**config.mk**
```make
export PLATFORM = ihp-sg13g2
export DESIGN_NAME = trdb_branch_map
export DESIGN_NICKNAME = d
export VERILOG_FILES = /design/src/rtl/trdb_branch_map.sv
export SDC_FILE = /design/constraint.sdc
export NUM_CORES = 1
export LEC_CHECK = 0
export BUFFER_PORTS_ARGS = -buffer_cell sg13g2_buf_2
export CORE_MARGIN = 24
export CORE_UTILIZATION = 35
export CTS_BUF_LIST = sg13g2_buf_8
export CTS_CLUSTER_DIAMETER = 80
export DETAILED_ROUTE_END_ITERATION = 16
export PLACE_DENSITY = 0.52
export SYNTH_ARGS = -nofsm -noshare
export SYNTH_HDL_FRONTEND = slang
export SYNTH_SLANG_ARGS = --single-unit
```
**constraint.sdc**
```tcl
create_clock -name clk_i -period 2 [get_ports clk_i]
set_input_delay 0.3 -clock clk_i [delete_from_list [all_inputs] [get_ports clk_i]]
set_output_delay 0.3 -clock clk_i [all_outputs]
set_load 0.01 [all_outputs]
```
**src/rtl/trdb_branch_map.sv**
```systemverilog
// trdb_branch_map
// Records the taken/not-taken outcome of every retired conditional branch in
// a shift-style map (oldest branch in bit 0, stored bit = 1 for not taken).
// Reports empty/full status to the packet-format selector and hands a
// registered snapshot of the map and its entry count to the packet emitter
// whenever a packet consumes the map (flush_i).
//
// Ports:
//   clk_i          - clock, all logic on the rising edge
//   rst_i          - synchronous active-high reset
//   valid_i        - retire interface carries a valid instruction
//   branch_i       - retired instruction is a conditional branch
//   branch_taken_i - branch outcome, 1 = taken
//   flush_i        - emitter consumes the map this cycle
//   empty_o        - registered, entry count == 0
//   full_o         - registered, entry count == MAX_BRANCHES
//   count_o        - registered current entry count
//   snap_valid_o   - one-cycle pulse, snapshot fields valid
//   snap_map_o     - snapshot map, unused bits 0
//   snap_count_o   - number of valid bits in snap_map_o
//   overflow_o     - sticky dropped-branch flag (only with TRDB_BRANCH_MAP_ERR_EN)
//
// Optional feature macro: TRDB_BRANCH_MAP_ERR_EN adds overflow_o and its
// sticky register. Without it, records at full capacity are silently dropped.

module trdb_branch_map #(
    parameter int unsigned MAX_BRANCHES = 31,
    parameter int unsigned CNT_W        = $clog2(MAX_BRANCHES + 1)
) (
    input  logic                    clk_i,
    input  logic                    rst_i,
    input  logic                    valid_i,
    input  logic                    branch_i,
    input  logic                    branch_taken_i,
    input  logic                    flush_i,
    output logic                    empty_o,
    output logic                    full_o,
    output logic [CNT_W-1:0]        count_o,
    output logic                    snap_valid_o,
    output logic [MAX_BRANCHES-1:0] snap_map_o,
    output logic [CNT_W-1:0]        snap_count_o
`ifdef TRDB_BRANCH_MAP_ERR_EN
    ,
    output logic                    overflow_o
`endif
);

    logic [MAX_BRANCHES-1:0] map_r;
    logic [CNT_W-1:0]        count_r;
    logic                    empty_r;
    logic                    full_r;
    logic                    snap_valid_r;
    logic [MAX_BRANCHES-1:0] snap_map_r;
    logic [CNT_W-1:0]        snap_count_r;

    logic                    record_s;
    logic                    bit_s;
    logic                    at_cap_s;
    logic [MAX_BRANCHES-1:0] map_app_s;
    logic [MAX_BRANCHES-1:0] map_nxt_s;
    logic [CNT_W-1:0]        count_nxt_s;
    logic [MAX_BRANCHES-1:0] snap_map_nxt_s;
    logic [CNT_W-1:0]        snap_count_nxt_s;

    // Next-state computation for the map, count and snapshot contents.
    always_comb begin
        record_s         = valid_i & branch_i;
        bit_s            = ~branch_taken_i;
        at_cap_s         = (count_r == CNT_W'(MAX_BRANCHES));
        map_nxt_s        = map_r;
        count_nxt_s      = count_r;
        snap_map_nxt_s   = snap_map_r;
        snap_count_nxt_s = snap_count_r;

        // Map with the new bit written at index count; at capacity no index
        // matches, so the map is returned unchanged.
        map_app_s = map_r;
        for (int i = 0; i < int'(MAX_BRANCHES); i++) begin
            if (CNT_W'(i) == count_r) begin
                map_app_s[i] = bit_s;
            end else begin
                map_app_s[i] = map_r[i];
            end
        end

        if (flush_i) begin
            if (record_s && !at_cap_s) begin
                // New branch is appended first and travels in this snapshot.
                snap_map_nxt_s   = map_app_s;
                snap_count_nxt_s = count_r + CNT_W'(1);
                map_nxt_s        = '0;
                count_nxt_s      = '0;
            end else if (record_s) begin
                // Full map leaves in the snapshot; new branch starts the next map.
                snap_map_nxt_s   = map_r;
                snap_count_nxt_s = count_r;
                map_nxt_s        = '0;
                map_nxt_s[0]     = bit_s;
                count_nxt_s      = CNT_W'(1);
            end else begin
                snap_map_nxt_s   = map_r;
                snap_count_nxt_s = count_r;
                map_nxt_s        = '0;
                count_nxt_s      = '0;
            end
        end else if (record_s && !at_cap_s) begin
            map_nxt_s   = map_app_s;
            count_nxt_s = count_r + CNT_W'(1);
        end else begin
            // Idle, or a record dropped at capacity: state holds.
            map_nxt_s   = map_r;
            count_nxt_s = count_r;
        end
    end

    // State and registered status/snapshot outputs.
    always_ff @(posedge clk_i) begin
        if (rst_i) begin
            map_r        <= '0;
            count_r      <= '0;
            empty_r      <= 1'b1;
            full_r       <= 1'b0;
            snap_valid_r <= 1'b0;
            snap_map_r   <= '0;
            snap_count_r <= '0;
        end else begin
            map_r        <= map_nxt_s;
            count_r      <= count_nxt_s;
            empty_r      <= (count_nxt_s == CNT_W'(0));
            full_r       <= (count_nxt_s == CNT_W'(MAX_BRANCHES));
            snap_valid_r <= flush_i;
            snap_map_r   <= snap_map_nxt_s;
            snap_count_r <= snap_count_nxt_s;
        end
    end

`ifdef TRDB_BRANCH_MAP_ERR_EN
    logic overflow_r;

    // Sticky flag for a record dropped at capacity; only reset clears it.
    always_ff @(posedge clk_i) begin
        if (rst_i) begin
            overflow_r <= 1'b0;
        end else begin
            overflow_r <= overflow_r | (record_s & at_cap_s & ~flush_i);
        end
    end

    assign overflow_o = overflow_r;
`endif

    assign empty_o      = empty_r;
    assign full_o       = full_r;
    assign count_o      = count_r;
    assign snap_valid_o = snap_valid_r;
    assign snap_map_o   = snap_map_r;
    assign snap_count_o = snap_count_r;

endmodule

```
==> impl_metrics.csv <==
group,metric,value,unit
timing,slew-limit-headroom,88.3,%
synth,synth_comb_area_leader,"simple AND/OR/NAND/NOR gates",
floorplan,dieHeight,185,um
power_and_ir_drop,ir_drop,4.85,mV
status,status,"complete, but fails checks",
route,wl,12.9,mm
synth,synthMuxAreaShare,6.39,%
timing,drv_fanout,1,
floorplan,die_area,0.0341,sq mm
finish,antenna_cells,0,
timing,rsz0062_at_grt,"false",
grt,grt_pass1_wl,20.2,mm
min_path,hold_path.class,"in2reg",
finish,final_layout_size_suffix_gt1_share,15.1,%
floorplan,ios,50,
grt,grt_pass1_vias,3038,
clocking,clk_transition_reported_paths,0.03,ns
synth,syn_area_per_cell,17.6,sq um
grt,grt_overflow_total,0,
timing,finalHoldViolCount,0,
floorplan,taps,0,
timing,setup_viol,0,
synth,syn-cell-area,0.00653,sq mm
grt,grt_use_total,5.39,%
synth,synthCells,371,
floorplan,die_w,185,um
placed_design,routabilityCongestion,0.483,
placed_design,io_buffers,49,
finish,n_fill_cell,1141,
route,wl_per_cell,24.7,um
route,first_iter_violations,127,
timing,skew,0.00429,ns
power_and_ir_drop,switching_share,15.3,%
clocking,cts_tree,"built",
timing,min_period_over_period,66.4,%
route,wl_metal3,5.92,mm
power_and_ir_drop,power_leakage,657,nW
power_and_ir_drop,seq_power_share,64.3,%
grt,antenna_found_initial,0,
synth,synth_xor_xnor_area_share,0.222,%
clocking,clock_latency,0.23,ns
clocking,h-tree-depth,4,
synth,ys_seq_area_share,56.2,%
finish,fin_nets,526,
critical_path,endpoint_kind,"register",
route,vias,2791,
timing,maxSlewViolCount,0,
critical_path,cp.required,2.10,ns
timing,fin_crit,1.33,ns
route,antenna_left,0,
route,routed_via_density,5.34,
synth,ys.warnings.count,1,
clocking,cts_buffers,17,
run,cap_violations,0,
clocking,cts_resized,0,
critical_path,critPathMaxFanout,8,
synth,synth.most_common_cell,"dfrbpq_1",
synth,synth_area_leader_cell,"dfrbpq_1",
placed_design,hpwl,10.1,mm
synth,synth_top_area_share,56.2,%
grt,grt_max_degree,17,
floorplan,num_rows,35,
timing,tns,0,ns
clocking,cts.sinks,75,
power_and_ir_drop,p_comb_share,3.6,%
route,metal4_length,58,um
synth,synth_cell_types,31,
critical_path,r2r_slack,0.67,ns
synth,synth-seq-cells,75,
synth,synth-main-ff-cell,"dfrbpq_1",
timing,fmax,753,MHz
route,routedLengthmetal2,6.92,mm
clocking,cts_setup_buffers,0,
power_and_ir_drop,power.share.clock,32.1,%
critical_path,cp-start-kind,"register",
power_and_ir_drop,p_per_area,404,mW/mm^2
critical_path,arrival,1.43,ns
power_and_ir_drop,power_switching,489,uW
synth,synthTopCellsByCount,"75 x dfrbpq_1, 41 x o21ai_1, 39 x nor2_1, 29 x a21oi_1, 27 x inv_1",
clocking,cts_hold_buf,0,
synth,synth_compound_area_share,10.3,%
synth,synth_area_leaders,"dfrbpq_1 56%, mux2_1 6.4%, o21ai_1 5.7%, nor2_1 4.3%, a21oi_1 4.0%",
floorplan,start_util,36.2,%
route,firstDrtPassIters,4,
power_and_ir_drop,p_total,3.20,mW
critical_path,setup.worst_path.class,"reg2reg",
synth,synth-simple-area-share,19.8,%
floorplan,core,0.0180,sq mm
clocking,cts_buffer_depth,2,
finish,syn_to_final_growth,20.9,%
timing,tightest_slew,0.294,ns
clocking,cts_root_buf,"buf_8",
status,violations,"fanout limit",
route,drc,0,
power_and_ir_drop,p_int,2.71,mW
==> power groups by stage <==
stage	clock, mW	combinational, mW	sequential [mW]
floorplan	0	0.0711	2.08
global placement	0	0.113	2.07
detailed placement	0	0.115	2.07
CTS	1.06	0.115	2.06
global route	1.12	0.132	2.06
finish	1.02	0.115	2.06
==> metrics by stage <==
step           hold slack (ns)  std cells  util (%)  instance area (sq um)  worst slack, ns
4_1_cts                  0.212        523      43.8                   7900            0.680
3_3_place_gp             0.274        501      41.4                   7470            0.556
2_1_floorplan            0.279        445         -                   7070            0.948
3_5_place_dp             0.275        501      41.4                   7470            0.532
6_report                 0.224        523      43.8                   7900            0.672
5_1_grt                  0.221        523      43.8                   7900            0.570
==> area by class of cell <==
| cell class | count | area [sq um] | area share, % |
|---|---|---|---|
| clock inverters | 5 | 27.2 | 0.344 |
| tie cells | 75 | 544 | 6.89 |
| multi-input cells | 238 | 2400 | 30.3 |
| repair buffers | 86 | 713 | 9.02 |
| clock buffers | 17 | 401 | 5.07 |
| flip-flops and latches | 75 | 3670 | 46.5 |
| inverters | 27 | 147 | 1.86 |
==> state kept, by name, indices dropped and copies added (netlist names) <==
register and flops:
snap_count_o 5, count_o 5, snap_map_o 31, map_r 31, snap_valid_o 1, empty_o 1, full_o 1
==> kinds of logic (layout without fill, tap and decap cells) <==
group	after synthesis	after routing
flip-flops	75	75
XOR/XNOR	1	1
buffers and inverters	57	135
AO/OA/AOI/OAI	73	73
other	1	75
AND/OR/NAND/NOR	141	141
multiplexers	23	23
==> cell usage in the layout, fill, tap and decap left out, drive strengths merged, types with 2 or more instances in the layout <==
master / synthesis / final
dfrbpq: 75 / 75
a21oi: 29 / 29
a22oi: 2 / 2
or2: 5 / 5
tiehi: 1 / 75
inv: 27 / 32
o21ai: 41 / 41
nand2: 25 / 25
nor2b: 5 / 5
mux2: 23 / 23
buf: 30 / 103
and4: 2 / 2
nor4: 5 / 5
nand4: 7 / 7
nand3: 12 / 12
and3: 2 / 2
nand2b: 8 / 8
nor3: 25 / 25
and2: 2 / 2
or3: 2 / 2
nor2: 40 / 40
==> per-layer routing <==
| metal | part of all wire, % | track usage, % | up-vias |
|---|---|---|---|
| Metal1 | - | - | 1538 |
| Metal2 | 54 | 13.0 | 1234 |
| Metal3 | 46 | 8.96 | 19 |
| Metal4 | 0.45 | 0 | 0 |
| Metal5 | 0 | 0 | - |
==> path summary, 6_finish.rpt <==
path	startpoint	endpoint	cells past startpoint
max reg2reg	count_o[1]	snap_map_o[23]	5
min	rst_i	snap_count_o[2]	2
min reg2reg	snap_map_o[16]	snap_map_o[16]	2
max	count_o[1]	snap_map_o[23]	5
==> critical path, stage by stage, from the launching register on <==
cell and delay (ns):
dfrbpq_1 0.24, buf_1 0.19, nand2_1 0.28, nor3_1 0.19, mux2_1 0.21, o21ai_1 0.08
No activity file was read; power rests on OpenSTA's default activity.
